===== config.mk =====
export PLATFORM = ihp-sg13g2
export DESIGN_NAME = mac_mgnt_push
export DESIGN_NICKNAME = d
export VERILOG_FILES = /design/src/rtl/mac_mgnt_push.sv
export SDC_FILE = /design/constraint.sdc
export NUM_CORES = 1
export LEC_CHECK = 0
export ABC_AREA = 1
export ABC_CLOCK_PERIOD_IN_PS = 1340
export BUFFER_PORTS_ARGS = -buffer_cell sg13g2_buf_2
export CORE_UTILIZATION = 35
export CTS_CLUSTER_SIZE = 4
export DETAILED_ROUTE_END_ITERATION = 10
export GPL_ROUTABILITY_DRIVEN = 0
export PLACE_DENSITY = 0.63
export SYNTH_ARGS = -nofsm -noshare
export SYNTH_HDL_FRONTEND = slang
export SYNTH_SLANG_ARGS = --single-unit

===== constraint.sdc =====
create_clock -name clk_if -period 1.34 [get_ports clk_if]
set_input_delay 0.268 -clock clk_if [delete_from_list [all_inputs] [get_ports clk_if]]
set_output_delay 0.268 -clock clk_if [all_outputs]
set_load 0.005 [all_outputs]

===== src/rtl/mac_mgnt_push.sv =====
// Per-frame statistics producer: queues {flags,len} records and hands them to the
// management counter block over a 4-phase valid/resp handshake with a locally synchronised resp.
module mac_mgnt_push #(
  parameter int FIFO_DEPTH  = 4,
  parameter int FLAG_WIDTH  = 8,
  parameter int LEN_WIDTH   = 12,
  parameter int SYNC_STAGES = 2,
  localparam int DW = FLAG_WIDTH + LEN_WIDTH
) (
  input  logic                  clk_if,
  input  logic                  rst_if,
  input  logic                  stat_valid,
  input  logic [FLAG_WIDTH-1:0] stat_flags,
  input  logic [LEN_WIDTH-1:0]  stat_len,
  output logic                  mgnt_valid,
  input  logic                  mgnt_resp,
  output logic [DW-1:0]         mgnt_data,
  output logic                  fifo_full,
  output logic [15:0]           drop_cnt
);

  localparam int AW = $clog2(FIFO_DEPTH);

  localparam logic [4:0] S_IDLE = 5'b00001;
  localparam logic [4:0] S_LOAD = 5'b00010;
  localparam logic [4:0] S_REQ  = 5'b00100;
  localparam logic [4:0] S_WACK = 5'b01000;
  localparam logic [4:0] S_WREL = 5'b10000;

  logic [DW-1:0]          mem [FIFO_DEPTH];
  logic [AW:0]            wr_ptr_reg;
  logic [AW:0]            rd_ptr_reg;
  logic [SYNC_STAGES-1:0] sync_reg;
  logic [4:0]             state_reg;
  logic [4:0]             state_next;
  logic                   resp_s;
  logic                   empty;
  logic                   pop;
  logic                   push;
  logic                   drop;

  assign resp_s    = sync_reg[SYNC_STAGES-1];
  assign empty     = (wr_ptr_reg == rd_ptr_reg);
  assign fifo_full = (wr_ptr_reg[AW] != rd_ptr_reg[AW]) &&
                     (wr_ptr_reg[AW-1:0] == rd_ptr_reg[AW-1:0]);
  assign pop       = (state_reg == S_LOAD);
  // A pop in the same cycle frees the slot, so a write on full is still accepted.
  assign push      = stat_valid && (!fifo_full || pop);
  assign drop      = stat_valid && fifo_full && !pop;

  always_ff @(posedge clk_if) begin
    if (push) begin
      mem[wr_ptr_reg[AW-1:0]] <= {stat_flags, stat_len};
    end
  end

  always_ff @(posedge clk_if or negedge rst_if) begin
    if (!rst_if) begin
      wr_ptr_reg <= '0;
      rd_ptr_reg <= '0;
      drop_cnt   <= '0;
      sync_reg   <= '0;
    end else begin
      sync_reg <= {sync_reg[SYNC_STAGES-2:0], mgnt_resp};
      if (push) begin
        wr_ptr_reg <= wr_ptr_reg + 1'b1;
      end
      if (pop) begin
        rd_ptr_reg <= rd_ptr_reg + 1'b1;
      end
      if (drop && (drop_cnt != 16'hFFFF)) begin
        drop_cnt <= drop_cnt + 16'd1;
      end
    end
  end

  // stat_valid counts as non-empty in IDLE so a fresh record is loaded one cycle after its pulse.
  always_comb begin
    state_next = state_reg;
    case (state_reg)
      S_IDLE: if ((!empty || stat_valid) && !resp_s) state_next = S_LOAD;
      S_LOAD: state_next = S_REQ;
      S_REQ:  state_next = S_WACK;
      S_WACK: if (resp_s) state_next = S_WREL;
      S_WREL: if (!resp_s) state_next = S_IDLE;
      default: state_next = S_IDLE;
    endcase
  end

  always_ff @(posedge clk_if or negedge rst_if) begin
    if (!rst_if) begin
      state_reg  <= S_IDLE;
      mgnt_valid <= 1'b0;
      mgnt_data  <= '0;
    end else begin
      state_reg <= state_next;
      case (state_reg)
        S_LOAD: mgnt_data <= mem[rd_ptr_reg[AW-1:0]];
        S_REQ:  mgnt_valid <= 1'b1;
        S_WACK: if (resp_s) mgnt_valid <= 1'b0;
        default: ;
      endcase
    end
  end

endmodule


===== ihp-sg13g2_excerpts/config.mk =====
# From ihp-sg13g2/config.mk (excerpt)
# The design's config.mk overrides what is set with ?=.
export DONT_USE_CELLS += \
sg13g2_lgcp_1 \
sg13g2_sighold \
sg13g2_slgcp_1 \
sg13g2_dfrbp_2
export CORE_MARGIN ?= 17.5
export PLACE_DENSITY ?= 0.65
export MIN_ROUTING_LAYER    ?= Metal2
export MAX_ROUTING_LAYER    ?= Metal5

===== ihp-sg13g2_excerpts/tech.lef =====
# From ihp-sg13g2/lef/sg13g2_tech.lef (excerpt)
LAYER Metal1
  TYPE ROUTING ;
  DIRECTION HORIZONTAL ;
  PITCH 0.42 ;
  WIDTH 0.16 ;
END Metal1
LAYER Metal2
  TYPE ROUTING ;
  DIRECTION VERTICAL ;
  PITCH 0.48 ;
  WIDTH 0.20 ;
END Metal2
LAYER Metal3
  TYPE ROUTING ;
  DIRECTION HORIZONTAL ;
  PITCH 0.42 ;
  WIDTH 0.20 ;
END Metal3
LAYER Metal4
  TYPE ROUTING ;
  DIRECTION VERTICAL ;
  PITCH 0.48 ;
  WIDTH 0.20 ;
END Metal4
LAYER Metal5
  TYPE ROUTING ;
  DIRECTION HORIZONTAL ;
  PITCH 0.42 ;
  WIDTH 0.20 ;
END Metal5
# From ihp-sg13g2/lef/sg13g2_stdcell.lef (excerpt)
SITE CoreSite
  CLASS CORE ;
  SIZE 0.48 BY 3.78 ;
END CoreSite

===== ihp-sg13g2_excerpts/setRC.tcl =====
# From ihp-sg13g2/setRC.tcl (excerpt)
# kohm/um and pF/um, for estimates until the routed wires are extracted.
set_layer_rc -layer Metal2 -resistance 2.53519E-03 -capacitance 1.69121E-04
set_layer_rc -layer Metal3 -resistance 1.54329E-03 -capacitance 1.82832E-04
set_layer_rc -layer Metal4 -resistance 6.31424E-04 -capacitance 1.66454E-04
set_layer_rc -layer Metal5 -resistance 6.84051E-04 -capacitance 8.57431E-05
set_wire_rc -signal -resistance 2.07259E-03 -capacitance 1.73072E-04
set_wire_rc -clock -resistance 2.48603E-03 -capacitance 1.44812E-04

===== ihp-sg13g2_excerpts/cells.lib =====
/* Parts of the Liberty data used for synthesis and timing (excerpt, values as in the source).
   Cells: for some kinds of gate, the type with the most instances after synthesis of run 1. It also
   covers part of the worst setup path after layout of run 1. Some of that path's arcs have their
   delay table, with only the index points near the path's slews and loads. Where several tables fit
   an arc's edges, the slowest sets its delay; tables that set no delay on this path are left out.
   Further tables are examples, with their first few index points only. Other cells, attributes and
   tables are omitted. */
/* ihp-sg13g2/lib/sg13g2_stdcell_typ_1p20V_25C.lib */
library (sg13g2_stdcell_typ_1p20V_25C) {
  delay_model : table_lookup;
  capacitive_load_unit (1,pf);
  leakage_power_unit : "1pW";
  time_unit : "1ns";
  voltage_unit : "1V";
  nom_temperature : 25;
  nom_voltage : 1.2;
  operating_conditions (sg13g2_stdcell_typ_1p20V_25C) {
    process : 1;
    temperature : 25;
    voltage : 1.2;
  }
  power_lut_template (POWER_7x7ds1) {
    variable_1 : input_transition_time;
    variable_2 : total_output_net_capacitance;
  }
  lu_table_template (TIMING_DELAY_7x7ds1) {
    variable_1 : input_net_transition;
    variable_2 : total_output_net_capacitance;
  }
  power_lut_template (passive_POWER_7x1ds1) {
    variable_1 : input_transition_time;
  }
  cell (sg13g2_buf_2) {
    area : 9.072;
    pin (X) {
      direction : "output";
      function : "A";
      max_capacitance : 0.6;
      timing () {
        related_pin : "A";
        timing_sense : positive_unate;
        timing_type : combinational;
        cell_rise (TIMING_DELAY_7x7ds1) {
          index_1 ("0.0186, 0.0966, 0.174");
          index_2 ("0.001, 0.0468");
          values ( \
            "0.0560683, 0.126202", \
            "0.0935084, 0.164723", \
            "0.117733, 0.190429" \
          );
        }
      }
    }
    pin (A) {
      direction : "input";
      capacitance : 0.00261926;
      rise_capacitance : 0.002663;
      fall_capacitance : 0.00257552;
    }
  }
  cell (sg13g2_dfrbpq_1) {
    area : 48.9888;
    cell_leakage_power : 510.516;
    pin (Q) {
      direction : "output";
      function : "IQ";
      max_capacitance : 0.3;
    }
    pin (CLK) {
      direction : "input";
      capacitance : 0.00276968;
      rise_capacitance : 0.00296935;
      fall_capacitance : 0.00253673;
      internal_power () {
        rise_power (passive_POWER_7x1ds1) {
          index_1 ("0.0186, 0.0966");
          values ( \
            "0.0110468, 0.0106605" \
          );
        }
      }
    }
    pin (D) {
      direction : "input";
      capacitance : 0.00141962;
      rise_capacitance : 0.00140953;
      fall_capacitance : 0.00142972;
    }
    pin (RESET_B) {
      direction : "input";
      capacitance : 0.00508666;
      rise_capacitance : 0.00509659;
      fall_capacitance : 0.00507838;
    }
    ff (IQ,IQN) {
      clear : "RESET_B'";
      clocked_on : "CLK";
      next_state : "D";
    }
  }
  cell (sg13g2_dfrbpq_2) {
    area : 50.8032;
    pin (Q) {
      direction : "output";
      function : "IQ";
      max_capacitance : 0.6;
      timing () {
        related_pin : "CLK";
        timing_sense : non_unate;
        timing_type : rising_edge;
        cell_rise (TIMING_DELAY_7x7ds1) {
          index_1 ("0.0186, 0.0966");
          index_2 ("0.001, 0.0468");
          values ( \
            "0.167479, 0.239245", \
            "0.205028, 0.276785" \
          );
        }
      }
    }
    pin (CLK) {
      direction : "input";
      capacitance : 0.00277906;
      rise_capacitance : 0.00297907;
      fall_capacitance : 0.00254571;
    }
    pin (D) {
      direction : "input";
      capacitance : 0.00142328;
      rise_capacitance : 0.00141333;
      fall_capacitance : 0.00143324;
    }
    pin (RESET_B) {
      direction : "input";
      capacitance : 0.00513072;
      rise_capacitance : 0.00514108;
      fall_capacitance : 0.00512209;
    }
    ff (IQ,IQN) {
      clear : "RESET_B'";
      clocked_on : "CLK";
      next_state : "D";
    }
  }
  cell (sg13g2_inv_1) {
    area : 5.4432;
    cell_leakage_power : 63.0032;
    pin (Y) {
      direction : "output";
      function : "!(A)";
      max_capacitance : 0.3;
    }
    pin (A) {
      direction : "input";
      capacitance : 0.00286745;
      rise_capacitance : 0.0029192;
      fall_capacitance : 0.00281571;
    }
  }
  cell (sg13g2_nand2_1) {
    area : 7.2576;
    cell_leakage_power : 81.2456;
    pin (Y) {
      direction : "output";
      function : "!(A*B)";
      max_capacitance : 0.3;
    }
    pin (A) {
      direction : "input";
      capacitance : 0.00288593;
      rise_capacitance : 0.00292764;
      fall_capacitance : 0.00284422;
    }
    pin (B) {
      direction : "input";
      capacitance : 0.00297812;
      rise_capacitance : 0.00309603;
      fall_capacitance : 0.0028602;
    }
  }
  cell (sg13g2_nand2_2) {
    area : 10.8864;
    pin (Y) {
      direction : "output";
      function : "!(A*B)";
      max_capacitance : 0.6;
      timing () {
        related_pin : "A";
        timing_sense : negative_unate;
        timing_type : combinational;
        cell_fall (TIMING_DELAY_7x7ds1) {
          index_1 ("0.0186, 0.0966, 0.174");
          index_2 ("0.001, 0.0468, 0.078");
          values ( \
            "0.027759, 0.128487, 0.194985", \
            "0.0486642, 0.169885, 0.237191", \
            "0.0604594, 0.205843, 0.277278" \
          );
        }
      }
    }
    pin (A) {
      direction : "input";
      capacitance : 0.00559162;
      rise_capacitance : 0.00568422;
      fall_capacitance : 0.00549903;
    }
    pin (B) {
      direction : "input";
      capacitance : 0.00571313;
      rise_capacitance : 0.00595231;
      fall_capacitance : 0.00547395;
    }
  }
  cell (sg13g2_o21ai_1) {
    area : 9.072;
    cell_leakage_power : 126.64;
    pin (Y) {
      direction : "output";
      function : "!((A1+A2)*B1)";
      max_capacitance : 0.3;
      timing () {
        related_pin : "B1";
        timing_sense : negative_unate;
        timing_type : combinational;
        when : "(!A1 * A2)";
        cell_rise (TIMING_DELAY_7x7ds1) {
          index_1 ("0.0186, 0.0966");
          index_2 ("0.001, 0.0234");
          values ( \
            "0.0262113, 0.103863", \
            "0.049992, 0.147256" \
          );
        }
      }
      internal_power () {
        related_pin : "B1";
        rise_power (POWER_7x7ds1) {
          index_1 ("0.0186, 0.0966");
          index_2 ("0.001, 0.0234, 0.039");
          values ( \
            "0.00172614, 0.00224959, 0.00224182", \
            "0.00156982, 0.00200902, 0.00204874" \
          );
        }
      }
    }
    pin (A1) {
      direction : "input";
      capacitance : 0.00337155;
      rise_capacitance : 0.00346418;
      fall_capacitance : 0.00327892;
    }
    pin (A2) {
      direction : "input";
      capacitance : 0.0033406;
      rise_capacitance : 0.00352754;
      fall_capacitance : 0.00315366;
    }
    pin (B1) {
      direction : "input";
      capacitance : 0.00320963;
      rise_capacitance : 0.00329962;
      fall_capacitance : 0.00311964;
    }
  }
}

# --- After elaboration in Yosys (flattened, before gate mapping) ---
# Memories as Yosys holds them, arrays and structs flattened. A register that Yosys moved wholly into a read port is not among the register bits.
# Index checks and enable logic that the tools add are counted.
totals:
  regBits: 30
  memories: 1
  out_inout_bits: 38
  input_bits: 24
  wordCells: 46
  ramBits: 80
classes:
  addsub: 3
  mux: 8
  n_eq_ne: 12
  reduce_logical: 16
mem_list:
  columns: ["memory", "words", "width", "read_ports", "rd_ports_with_merged_regs", "wr", "line", "rtl"]
  rows:
  - ["mem", 4, 20, 1, 1, 1, "30", "logic [DW-1:0] mem [FIFO_DEPTH];"]
ops:
  columns: ["operator", "n"]
  rows:
  - ["one-hot mux 5 bit (5 select lines)", 1]
  - ["adder 16 x 1 -> 16 bit, second input constant", 1]
  - ["!= test 16 bit, second input constant", 1]
  - ["2-to-1 mux 5 bit", 3]
  - ["adder 3 x 1 -> 3 bit, second input constant", 2]
  - ["logical AND 1 bit", 6]
  - ["!= test 2 bit, second input constant", 3]
  - ["== test 5 x 1 -> 1 bit, second input constant", 1]
  - ["== test 5 x 2 -> 1 bit, second input constant", 1]
  - ["== test 5 x 3 -> 1 bit, second input constant", 1]
  - ["== test 5 x 4 -> 1 bit, second input constant", 1]
  - ["== test 5 bit, second input constant", 1]
  - ["logical NOT 1 bit", 5]
  - ["== test 3 bit", 1]
  - ["2-to-1 mux 1 bit", 3]
  - ["AND reduction 3 bit", 1]
  - ["== test 2 bit", 1]
  - ["logical OR 1 bit", 2]
  - ["one-hot mux 1 bit (2 select lines)", 1]
  - ["AND reduction 2 bit", 1]
  - ["nonzero test 2 bit", 1]
  - ["!= test 1 bit", 1]

# --- Longest topological paths before layout ---
# Gate-level depths: netlist of run 1.
depth:
  word_depth: 7
  depth_mapped: 11

# --- Worst setup path after synthesis of run 1 ---
# No wires, ideal clock.
synth_path:
  kind: "reg-to-reg"
  startpoint: "reg drop_cnt[0]"
  endpoint: "reg drop_cnt[9]"
  setup_time_ps: 127
  arrival_ps: 1354
  required_time_ps: 1213
  path_stages_with_launch: 12
  setup_slack_ps: -142
  cell_sequence: "dfrbpq_1 -> nand2_2 -> nor3_2 -> nand4_1 -> nor3_2 -> nand3_1 -> nor3_2 -> nand2_1 -> nand2_2 -> buf_8 -> nand2_1 -> o21ai_1"
synth_between:
  elab_chain_cells: 2
synth_rtl:
  columns: ["element", "line", "rtl"]
  rows:
  - ["start: declaration", "19", "output logic [15:0] drop_cnt"]
  - ["start signal: assignment", "72", "drop_cnt <= drop_cnt + 16'd1;"]
  - ["parallel branches: the longest is 2 deep, another holds adder 16 x 1 -> 16 bit", null, null]
# Parallel ways; which one is timed is not known.
# A chain may end at the register's enable or synchronous reset.

# --- Worst setup path in the final report of run 1 ---
layout_path:
  startpoint: "reg drop_cnt[1]"
  endpoint: "reg drop_cnt[9]"
# Same word-level chain as after synthesis.

# --- Use of the excerpt's cells after synthesis of run 1 ---
synth_cell_usage:
  columns: ["cell_type", "n", "area_um2"]
  rows:
  - ["dfrbpq_1", 130, 6368.5]
  - ["nand2_1", 109, 791.1]
  - ["o21ai_1", 108, 979.8]
  - ["inv_1", 46, 250.4]
  - ["nand2_2", 2, 21.8]
  - ["types not in the excerpt (17)", 195, 1957.3]
  - ["total", 590, 10368.9]

# --- Slew, load and delay along the final worst setup path of run 1 ---
# With extracted wires. A load is pins plus wire; the timer also models wire resistance, so a delay can differ from the table's value at that load.
layout_launch:
  kind: "reg-to-reg"
  launch_clock_arrival_ns: 0.3611
layout_path_arcs:
  columns: ["cell_type", "arc", "edges", "input_wire_delay_ns", "in_slew_ns", "load_cap_pF", "arc_delay_ns"]
  rows:
  - ["dfrbpq_2", "CLK to Q", "rise to rise", 0.0000, 0.0218, 0.0105, 0.1839]
  - ["nand2_2", "B to Y", "rise to fall", 0.0001, 0.0356, 0.0130, 0.0655]
  - ["nor3_2", "C to Y", "fall to rise", 0.0002, 0.0511, 0.0071, 0.0839]
  - ["nand4_1", "A to Y", "rise to fall", 0.0001, 0.0830, 0.0101, 0.1539]
  - ["nor3_2", "C to Y", "fall to rise", 0.0001, 0.1466, 0.0098, 0.1218]
  - ["nand3_1", "A to Y", "rise to fall", 0.0001, 0.1114, 0.0127, 0.1517]
  - ["nor3_2", "C to Y", "fall to rise", 0.0002, 0.1343, 0.0127, 0.1328]
  - ["nand2_2", "A to Y", "rise to fall", 0.0001, 0.1248, 0.0063, 0.0679]
  - ["nand2_2", "A to Y", "fall to rise", 0.0000, 0.0484, 0.0330, 0.0799]
  - ["buf_2", "A to X", "rise to rise", 0.0003, 0.0828, 0.0199, 0.1162]
  - ["nand2_1", "A to Y", "rise to fall", 0.0002, 0.0521, 0.0037, 0.0524]
  - ["o21ai_1", "B1 to Y", "fall to rise", 0.0000, 0.0420, 0.0027, 0.0396]
layout_capture:
  arrival_ns: 1.6121
  required_time_ns: 1.5752
  setup_slack_ns: -0.0369

==> impl_metrics.tcl, run 1 <==
set metrics [dict create \
    status "finished with violations" \
    violations "max-fanout violations, negative setup slack" \
    clkPwrFrac_pct 30.0 \
    crit_slowest_cell "dfrbpq_2" \
    ys_ff_latch 130 \
    synth_top_area_share_pct 61.4 \
    final.period_utilization_pct 103 \
    crit_cells 11 \
    crit_fanout 5 \
    rsz0062_at_grt "true" \
    worstSkewPairLatency_ns 0.36 \
    layout-area-overhead-vs-synth_pct 32.5 \
    synth_seq_area_share_pct 61.4 \
    diodes 0 \
    grt_pass1_wl_mm 30.4 \
    drv_cap 0 \
    r2r_end "drop_cnt[9]" \
    clk_path_buf_depth 3 \
    path_buf_inv 1 \
    max_freq_mhz 726 \
    path_cells "nand2_2, nor3_2, nand4_1, nor3_2, nand3_1, nor3_2, nand2_2, nand2_2, buf_2, nand2_1, o21ai_1" \
    dpl.hpwl_mm 13.9 \
    leakage_nw 1050 \
    setup_ws_ns -0.0369 \
    cts_buffers 49 \
    drcViolationCount 0 \
    die_y_um 207 \
    grtUsageTotal_pct 6.19 \
    finalNetCount 867 \
    avgSynthCellArea_um2 17.6 \
    r2r_start "drop_cnt[1]" \
    cp-startpoint "drop_cnt[1]" \
    largest_reg_flops 80 \
    routed_wl_mm 18.9 \
    reg2reg_setup_slack_ns -0.04 \
    numClockSinks 130 \
    ir_worst_vdd_mv 40.9 \
    vias_per_cell 5.37 \
    io_pins 62 \
    cts_tree "done" \
    mostFrequentLayoutCell "dfrbpq_1" \
    core_um2 29200 \
    antenna_found_initial 0 \
    power.density_nw_per_um2 1190 \
    relSlewSlack_pct 90.7 \
    grt_max_degree 17 \
    final_cell_mix "124 x dfrbpq_1, 108 x o21ai_1, 90 x nand2_1, 80 x tiehi, 76 x buf_2" \
    nFillCells 1731 \
    ys_warn_count 1 \
    pwr-share-comb_pct 21.2 \
    cts_root_buf "buf_8" \
    ctsHtreeMaxLevel 5 \
    critPathTopFamily "simple AND/OR/NAND/NOR gates" \
    dieArea_um2 42900 \
    tns_ns -0.210 \
    worst_pin_slew_ns 0.234 \
    drtPass1Iterations 4 \
    pwr-share-seq_pct 48.8 \
    taps 0 \
    layout_min_cycle_time_ns 1.38 \
    setup_violations 14 \
    min_path_type "primary input to asynchronous set/reset pin" \
    path_class "register to register" \
    start_kind "register" \
    port_buffers 61 \
    rows 45 \
    drtIter0Drc 145 \
    critPathArrivalTime_ns 1.61 \
    switching_share_pct 23.3 \
    endpoint_kind "register" \
    ant_nets 0 \
    wl_per_cell_um 22.4 \
    synth_area_leaders "dfrbpq_1 61%, o21ai_1 9.4%, nand2_1 7.6%" \
    worstPathRequired_ns 1.58 \
    finalHoldViolCount 0 \
    endpoint "drop_cnt[9]" \
    synth_largest_area_cell "dfrbpq_1" \
    drv_slew 0 \
    overflow 0 \
    critical_path.max_stage_delay_ns 0.18 \
    dp.cells 784 \
    fin_skew_ns 0.00336 \
    drive_gt1_share_pct 21.9 \
    syn_area_um2 10400 \
    power.internal_mw 12.5 \
    drv_fanout 1 \
    reg2reg_depth 11 \
    die_w_um 207 \
    clk_pin_slew_ns 0.02 \
    fin_cells 843 \
    start_util_pct 35.5 \
    power.switching_mw 3.81 \
    synth_cells 590 \
    via_count 4523 \
    ys_types 22 \
    grt_pass1_vias 4855 \
]
-- cell type report --
cell class,instances,area [µm²],share of cell area (%)
Clock buffer,49,1500,10.9
Clock inverter,2,10.9,0.0792
Inverter,48,265,1.93
Multi-Input combinational cell,378,3540,25.8
Sequential cell,130,6380,46.4
Tie cell,80,581,4.22
Timing Repair Buffer,156,1460,10.6
-- worst min path at each step --
stage,slack (ns),from,cells after the start,end
global route,0.14,rst_if,1,sync_reg[0]
global placement,0.19,sync_reg[0],0,sync_reg[1]
CTS,0.11,stat_valid,3,wr_ptr_reg[0]
floorplan,0.18,sync_reg[0],0,sync_reg[1]
detailed placement,0.19,sync_reg[0],0,sync_reg[1]
finish,0.16,rst_if,1,drop_cnt[13]
-- logic make-up (layout without fill, tap and decap cells) --
kind of cell / after synthesis / after routing / synth area share, %
compound gates: 170 / 170 / 15.9
other cells: 1 / 80 / 0.0700
buf+inv: 81 / 255 / 5.18
flops: 130 / 130 / 61.4
simple gates: 188 / 188 / 14.6
xor+xnor: 20 / 20 / 2.80
-- synthesized netlist by cell type --
library cell and count:
nand2_2 2, xnor2_1 17, nor2b_1 8, a21oi_1 31, nand2b_1 23, nand3_1 14
buf_8 2, o21ai_1 108, dfrbpq_1 130, a21o_1 11, nand2_1 109, xor2_1 3
nor3_1 3, nand4_1 3, a22oi_1 11, tiehi 1, nor2_1 21, buf_1 31
inv_1 46, nor3_2 5, a221oi_1 9, inv_2 2
-- power by group through the flow --
| stage | logic [mW] | clock network (mW) | registers [mW] |
|---|---|---|---|
| finish | 3.46 | 4.91 | 7.98 |
| global route | 3.95 | 5.17 | 8.10 |
| CTS | 3.39 | 4.96 | 7.98 |
| detailed placement | 3.29 | 0 | 8.00 |
| global placement | 3.21 | 0 | 7.98 |
| floorplan | 2.11 | 0 | 7.85 |
-- timing repair --
item                                   4_1_cts  5_1_grt
setup buffers                                5        2
pin swaps                                    0        4
hold buffers                                 1        0
endpoints found under the hold margin        1        0
resized for setup                           16       29
setup endpoints to repair                   52       89
-- layer usage --
layer,up-vias,wire [µm],share of wire (%),GRT usage (%)
Metal5,-,0,0,0
Metal2,1966,9800,52,14.5
Metal1,2505,-,-,-
Metal3,52,8920,47,10.6
Metal4,0,182,0.96,0.0518
-- stage by stage --
stage / cell area (µm²) / util [%] / worst slack, ns / total power [mW] / hold WS, ns
after floorplan: 10900 / - / -0.109 / 9.97 / 0.184
after global placement: 12000 / 41.0 / -0.00282 / 11.2 / 0.188
after detailed placement: 12000 / 41.0 / -0.0740 / 11.3 / 0.193
after CTS: 13600 / 46.6 / -0.0390 / 16.3 / 0.112
after global routing: 13700 / 47.0 / -0.169 / 17.2 / 0.143
final: 13700 / 47.0 / -0.0369 / 16.3 / 0.156
(Power assumes the default switching activity.)
==> inputs of run 2 (changes only) <==
==> constraint.sdc (replaced) <==
create_clock -name clk_if -period 1.34 [get_ports clk_if]
set_input_delay 0.268 -clock clk_if [delete_from_list [all_inputs] [get_ports clk_if]]
set_output_delay 0.268 -clock clk_if [all_outputs]
set_load 0.01 [all_outputs]
==> run 2 against run 1 <==
Effect of this change:
- the run still ends with max-fanout violations, negative setup slack unresolved
- clock skew grew 0.0051 ns
- worst setup slack got worse by 0.036 ns
- utilization rose by 0.47 points
- clock power increased by 0.8%
- non-clock buffer count grew 6
- sequential cell count unchanged
- first-iteration DRC count rose by 2.1%
- routed wire length rose by 0.28%
- largest cell class unchanged
==> impl_metrics.tcl, run 2 (synthesized netlist as in run 1, its figures left out) <==
set metrics [dict create \
    status "finished with violations" \
    violations "max-fanout violations, negative setup slack" \
    grt_max_degree 17 \
    crit_fanout 5 \
    power.internal_mw 12.6 \
    finalHoldViolCount 0 \
    drv_cap 0 \
    dieArea_um2 42900 \
    grtUsageTotal_pct 6.04 \
    wl_per_cell_um 22.3 \
    final_cell_mix "120 x dfrbpq_1, 108 x o21ai_1, 91 x nand2_1, 83 x buf_2, 80 x tiehi" \
    r2r_end "drop_cnt[12]" \
    start_kind "register" \
    finalNetCount 873 \
    setup_ws_ns -0.0730 \
    drv_slew 0 \
    hold_ws_ns 0.146 \
    reg2reg_setup_slack_ns -0.07 \
    clk_pin_slew_ns 0.02 \
    crit_path_frequent_cell "nor3_2" \
    overflow 0 \
    clkPwrFrac_pct 29.9 \
    setup_violations 16 \
    dp_slack_ns -0.115 \
    endpoint_kind "register" \
    tns_ns -0.800 \
    utilization_pct 47.5 \
    cts_buffers 49 \
    vias_per_cell 5.31 \
    relSlewSlack_pct 90.8 \
    largest_reg_flops 80 \
    min_path_type "primary input to asynchronous set/reset pin" \
    fin_cells 851 \
    diodes 0 \
    mostFrequentLayoutCell "dfrbpq_1" \
    r2r_start "drop_cnt[1]" \
    drive_gt1_share_pct 23.4 \
    reg2reg_depth 11 \
    endpoint "drop_cnt[12]" \
    path_class "register to register" \
    worstPathRequired_ns 1.57 \
    numClockSinks 130 \
    path_cells "nand2_2, nor3_2, nand4_1, nor3_2, nand3_1, nor3_2, nand2_1, nand2_2, buf_2, nand2_1, o21ai_1" \
    port_buffers 61 \
    cts_tree "done" \
    pwr-share-seq_pct 48.2 \
    switching_share_pct 23.6 \
    ir_worst_vdd_mv 25.8 \
    layout-area-overhead-vs-synth_pct 33.9 \
    clk_path_buf_depth 3 \
    start_util_pct 35.5 \
    rsz0062_at_grt "true" \
    drv_fanout 1 \
    drcViolationCount 0 \
    fin_skew_ns 0.00845 \
    via_count 4515 \
    grt_pass1_wl_mm 29.8 \
    ctsHtreeMaxLevel 5 \
    worstSkewPairLatency_ns 0.37 \
    layout_min_cycle_time_ns 1.41 \
    critPathArrivalTime_ns 1.64 \
    leakage_nw 1050 \
    io_pins 62 \
    dp.cells 774 \
    critical_path.max_stage_delay_ns 0.18 \
    cts_root_buf "buf_8" \
    die_w_um 207 \
    path_buf_inv 1 \
    die_y_um 207 \
    drtIter0Drc 148 \
    critPathTopFamily "simple AND/OR/NAND/NOR gates" \
    crit_slowest_cell "dfrbpq_2" \
    worst_pin_slew_ns 0.230 \
    power.density_nw_per_um2 1190 \
    antenna_found_initial 0 \
    power.switching_mw 3.90 \
    drtPass1Iterations 4 \
    taps 0 \
    core_um2 29200 \
    crit_cells 11 \
    rows 45 \
    ant_nets 0 \
    pwr-share-comb_pct 21.9 \
    max_freq_mhz 708 \
    dpl.hpwl_mm 13.7 \
    final.period_utilization_pct 105 \
    routed_wl_mm 19.0 \
    grt_pass1_vias 4791 \
    cp-startpoint "drop_cnt[1]" \
]
-- run 2: cell types whose count changed in the layout (fill, tap and decap cells not counted), moves of 2 or more --
cell      delta
dfrbpq_1     -4
buf_2        +7
buf_8        +4
buf_1        -2
dfrbpq_2     +4
-- run 2: how the worst min path moves through the flow --
stage,from,to,slack (ns),cells past startpoint
finish,rst_if,rd_ptr_reg[2],0.15,1
global placement,sync_reg[0],sync_reg[1],0.20,0
detailed placement,sync_reg[0],sync_reg[1],0.19,0
floorplan,sync_reg[0],sync_reg[1],0.18,0
global route,rst_if,sync_reg[0],0.13,1
CTS,stat_len[6],mem[2][6],0.13,3
-- run 2: stage by stage --
step | cell area [µm²] | power [mW]
3_3_place_gp | 11900 | 11.3
6_report | 13900 | 16.5
3_5_place_dp | 11900 | 11.4
5_1_grt | 13900 | 17.4
2_1_floorplan | 10900 | 10.0
4_1_cts | 13600 | 16.4
-- run 2: area by class of cell --
| type | instances | area, µm² |
|---|---|---|
| fill | 1715 | 15300 |
| sequential | 130 | 6390 |
| multi-input combinational | 378 | 3540 |
| timing repair buffer | 162 | 1570 |
| clock buffer | 51 | 1520 |
| tie | 80 | 581 |
| inverter | 48 | 270 |
| clock inverter | 2 | 10.9 |
-- run 2: power by group through the flow --
stage / clock network (mW) / registers [mW] / logic, mW
after global placement: 0 / 7.98 / 3.29
after CTS: 5.01 / 7.97 / 3.43
after floorplan: 0 / 7.91 / 2.12
final: 4.95 / 7.97 / 3.63
after global routing: 5.21 / 8.09 / 4.09
after detailed placement: 0 / 7.99 / 3.36
-- run 2: what timing repair did --
| item | 4_1_cts | 5_1_grt |
|---|---|---|
| setup endpoints to repair | 68 | 112 |
| pin swaps | 2 | 10 |
| hold endpoints to repair | 1 | 0 |
| setup buffers | 16 | 10 |
| resized for setup | 12 | 47 |
| hold buffers | 1 | 0 |
-- run 2: routing by layer --
| metal | GRT usage (%) | wire length [µm] | vias to the layer above |
|---|---|---|---|
| Metal4 | 0.0828 | 119 | 0 |
| Metal5 | 0 | 0 | - |
| Metal1 | - | - | 2513 |
| Metal2 | 13.6 | 9800 | 1978 |
| Metal3 | 10.7 | 9040 | 24 |
==> inputs of run 3 (changes only) <==
- PLACE_DENSITY: 0.63 -> 0.66
==> run 3 against run 2 <==
Effect of this change:
- the run still ends with max-fanout violations, negative setup slack unresolved
- non-clock buffer count grew 5
- critical path depth unchanged
- sequential share of layout area up 0.33 points
- register-to-register slack got worse by 0.09 ns
- combinational power shrank 3%
- die area unchanged
==> impl_metrics.tcl, run 3 (synthesized netlist as in run 1, its figures left out) <==
set metrics [dict create \
    finalNetCount 878 \
    hold_ws_ns 0.146 \
    start_kind "register" \
    setup_violations 16 \
    taps 0 \
    whs_path_depth 3 \
    rows 45 \
    ctsHtreeMaxLevel 5 \
    worstSkewPairLatency_ns 0.36 \
    wl_per_cell_um 22.4 \
    switching_share_pct 23.7 \
    power.switching_mw 3.90 \
    worstPathRequired_ns 1.58 \
    critical_path.max_stage_delay_ns 0.18 \
    crit_fanout 4 \
    status "finished with violations" \
    power.total_mw 16.5 \
    dieArea_um2 42900 \
    crit_path_frequent_cell "nor3_2" \
    clk_path_buf_depth 3 \
    rsz0062_at_grt "true" \
    leakage_nw 1060 \
    pwr-share-seq_pct 48.4 \
    fin_skew_ns 0.00563 \
    max_freq_mhz 665 \
    seqCellArea_um2 6390 \
    grt_max_degree 17 \
    drcViolationCount 0 \
    drv_fanout 1 \
    dp_slack_ns -0.135 \
    path_cells "nand2_2, nor3_2, nand4_1, buf_2, nor3_2, nand3_1, nor3_2, buf_1, nand3_1, nand2_1, nor2b_1" \
    die_y_um 207 \
    start_util_pct 35.5 \
    via_count 4569 \
    pwr-share-comb_pct 21.4 \
    layout_min_cycle_time_ns 1.50 \
    highest_layer "Metal4" \
    multi_input_area_um2 3510 \
    port_buffers 61 \
    min_path_type "primary input to register" \
    dpl.hpwl_mm 13.9 \
    numClockSinks 130 \
    ir_worst_vdd_mv 19.8 \
    endpoint_kind "register" \
    clk_pin_slew_ns 0.03 \
    mostFrequentLayoutCell "dfrbpq_1" \
    core_um2 29200 \
    vias_per_cell 5.34 \
    routed_wl_mm 19.2 \
    nFillCells 1677 \
    final_cell_mix "120 x dfrbpq_1, 108 x o21ai_1, 99 x nand2_1, 80 x tiehi, 79 x buf_2" \
    wl_metal2_mm 9.95 \
    dp.cells 777 \
    power.internal_mw 12.6 \
    fin_cells 855 \
    layout-area-overhead-vs-synth_pct 32.9 \
    overflow 0 \
    relSlewSlack_pct 89.0 \
    cts_root_buf "buf_8" \
    reg2reg_depth 11 \
    ant_nets 0 \
    grtUsageTotal_pct 6.25 \
    finalHoldViolCount 0 \
    antenna_found_initial 0 \
    drtIter0Drc 204 \
    cts_tree "done" \
    grt_pass1_wl_mm 30.8 \
    largest_reg_flops 80 \
    drive_gt1_share_pct 20.6 \
    drtPass1Iterations 4 \
    io_pins 62 \
    worst_pin_slew_ns 0.277 \
    dr_wl_metal3_mm 8.79 \
    die_w_um 207 \
    crit_slowest_cell "dfrbpq_2" \
    drv_slew 0 \
    violations "max-fanout violations, negative setup slack" \
    drv_cap 0 \
    critPathArrivalTime_ns 1.75 \
    clkPwrFrac_pct 30.2 \
    grt_pass1_vias 4827 \
    cts_buffers 49 \
    diodes 0 \
    setup_ws_ns -0.163 \
    final.period_utilization_pct 112 \
    power.density_nw_per_um2 1190 \
    path_class "register to register" \
    wl_metal4_um 430 \
]
==> run 3: layout make-up <==
| cell class | count | share of cell area (%) |
|---|---|---|
| Tie cell | 80 | 4.21 |
| Multi-Input combinational cell | 378 | 25.5 |
| Clock inverter | 2 | 0.0790 |
| Clock buffer | 50 | 11.0 |
| Inverter | 48 | 1.95 |
| Timing Repair Buffer | 167 | 11.0 |
| Sequential cell | 130 | 46.3 |
==> run 3: power groups by stage <==
stage	Combinational, mW	Sequential (mW)	Clock [mW]
finish	3.53	7.97	4.97
floorplan	2.12	7.91	0
global route	4.02	8.10	5.22
global placement	3.22	7.98	0
detailed placement	3.30	8.00	0
CTS	3.44	7.97	5.02
==> run 3: final timing paths <==
check	slack (ns)	endpoint	start
max	-0.16	drop_cnt[14]	drop_cnt[1]
min	0.15	mem[2][2]	stat_len[2]
max reg2reg	-0.16	drop_cnt[14]	drop_cnt[1]
min reg2reg	0.20	sync_reg[1]	sync_reg[0]
max in group asynchronous	0.79	wr_ptr_reg[0]	rst_if
min in group asynchronous	0.29	drop_cnt[15]	rst_if
==> run 3: per-layer routing <==
layer | up-vias | track usage (%)
Metal5 | - | 0
Metal3 | 54 | 10.6
Metal4 | 0 | 0
Metal2 | 1993 | 14.8
Metal1 | 2522 | -
==> run 3: repair_timing <==
action,4_1_cts,5_1_grt
endpoints found under the setup margin,56,100
hold endpoints to repair,1,0
setup buffers,23,5
hold buffers,1,0
gates resized for setup,16,25
pin swaps,4,9
==> run 3: stage by stage <==
step | util [%] | TNS [ns] | cell area (µm²)
detailed placement | 40.7 | -3.35 | 11900
floorplan | - | -1.58 | 10900
global route | 47.1 | -4.09 | 13800
CTS | 46.8 | -1.47 | 13700
global placement | 40.7 | -1.76 | 11900
finish | 47.1 | -2.37 | 13800
==> run 3: worst max-delay path: cells and delay by family, from the launching register on <==
kind                   cells  cell delay, ns
flip-flops                 1            0.18
AND/OR/NAND/NOR            9            0.97
buffers and inverters      2            0.22
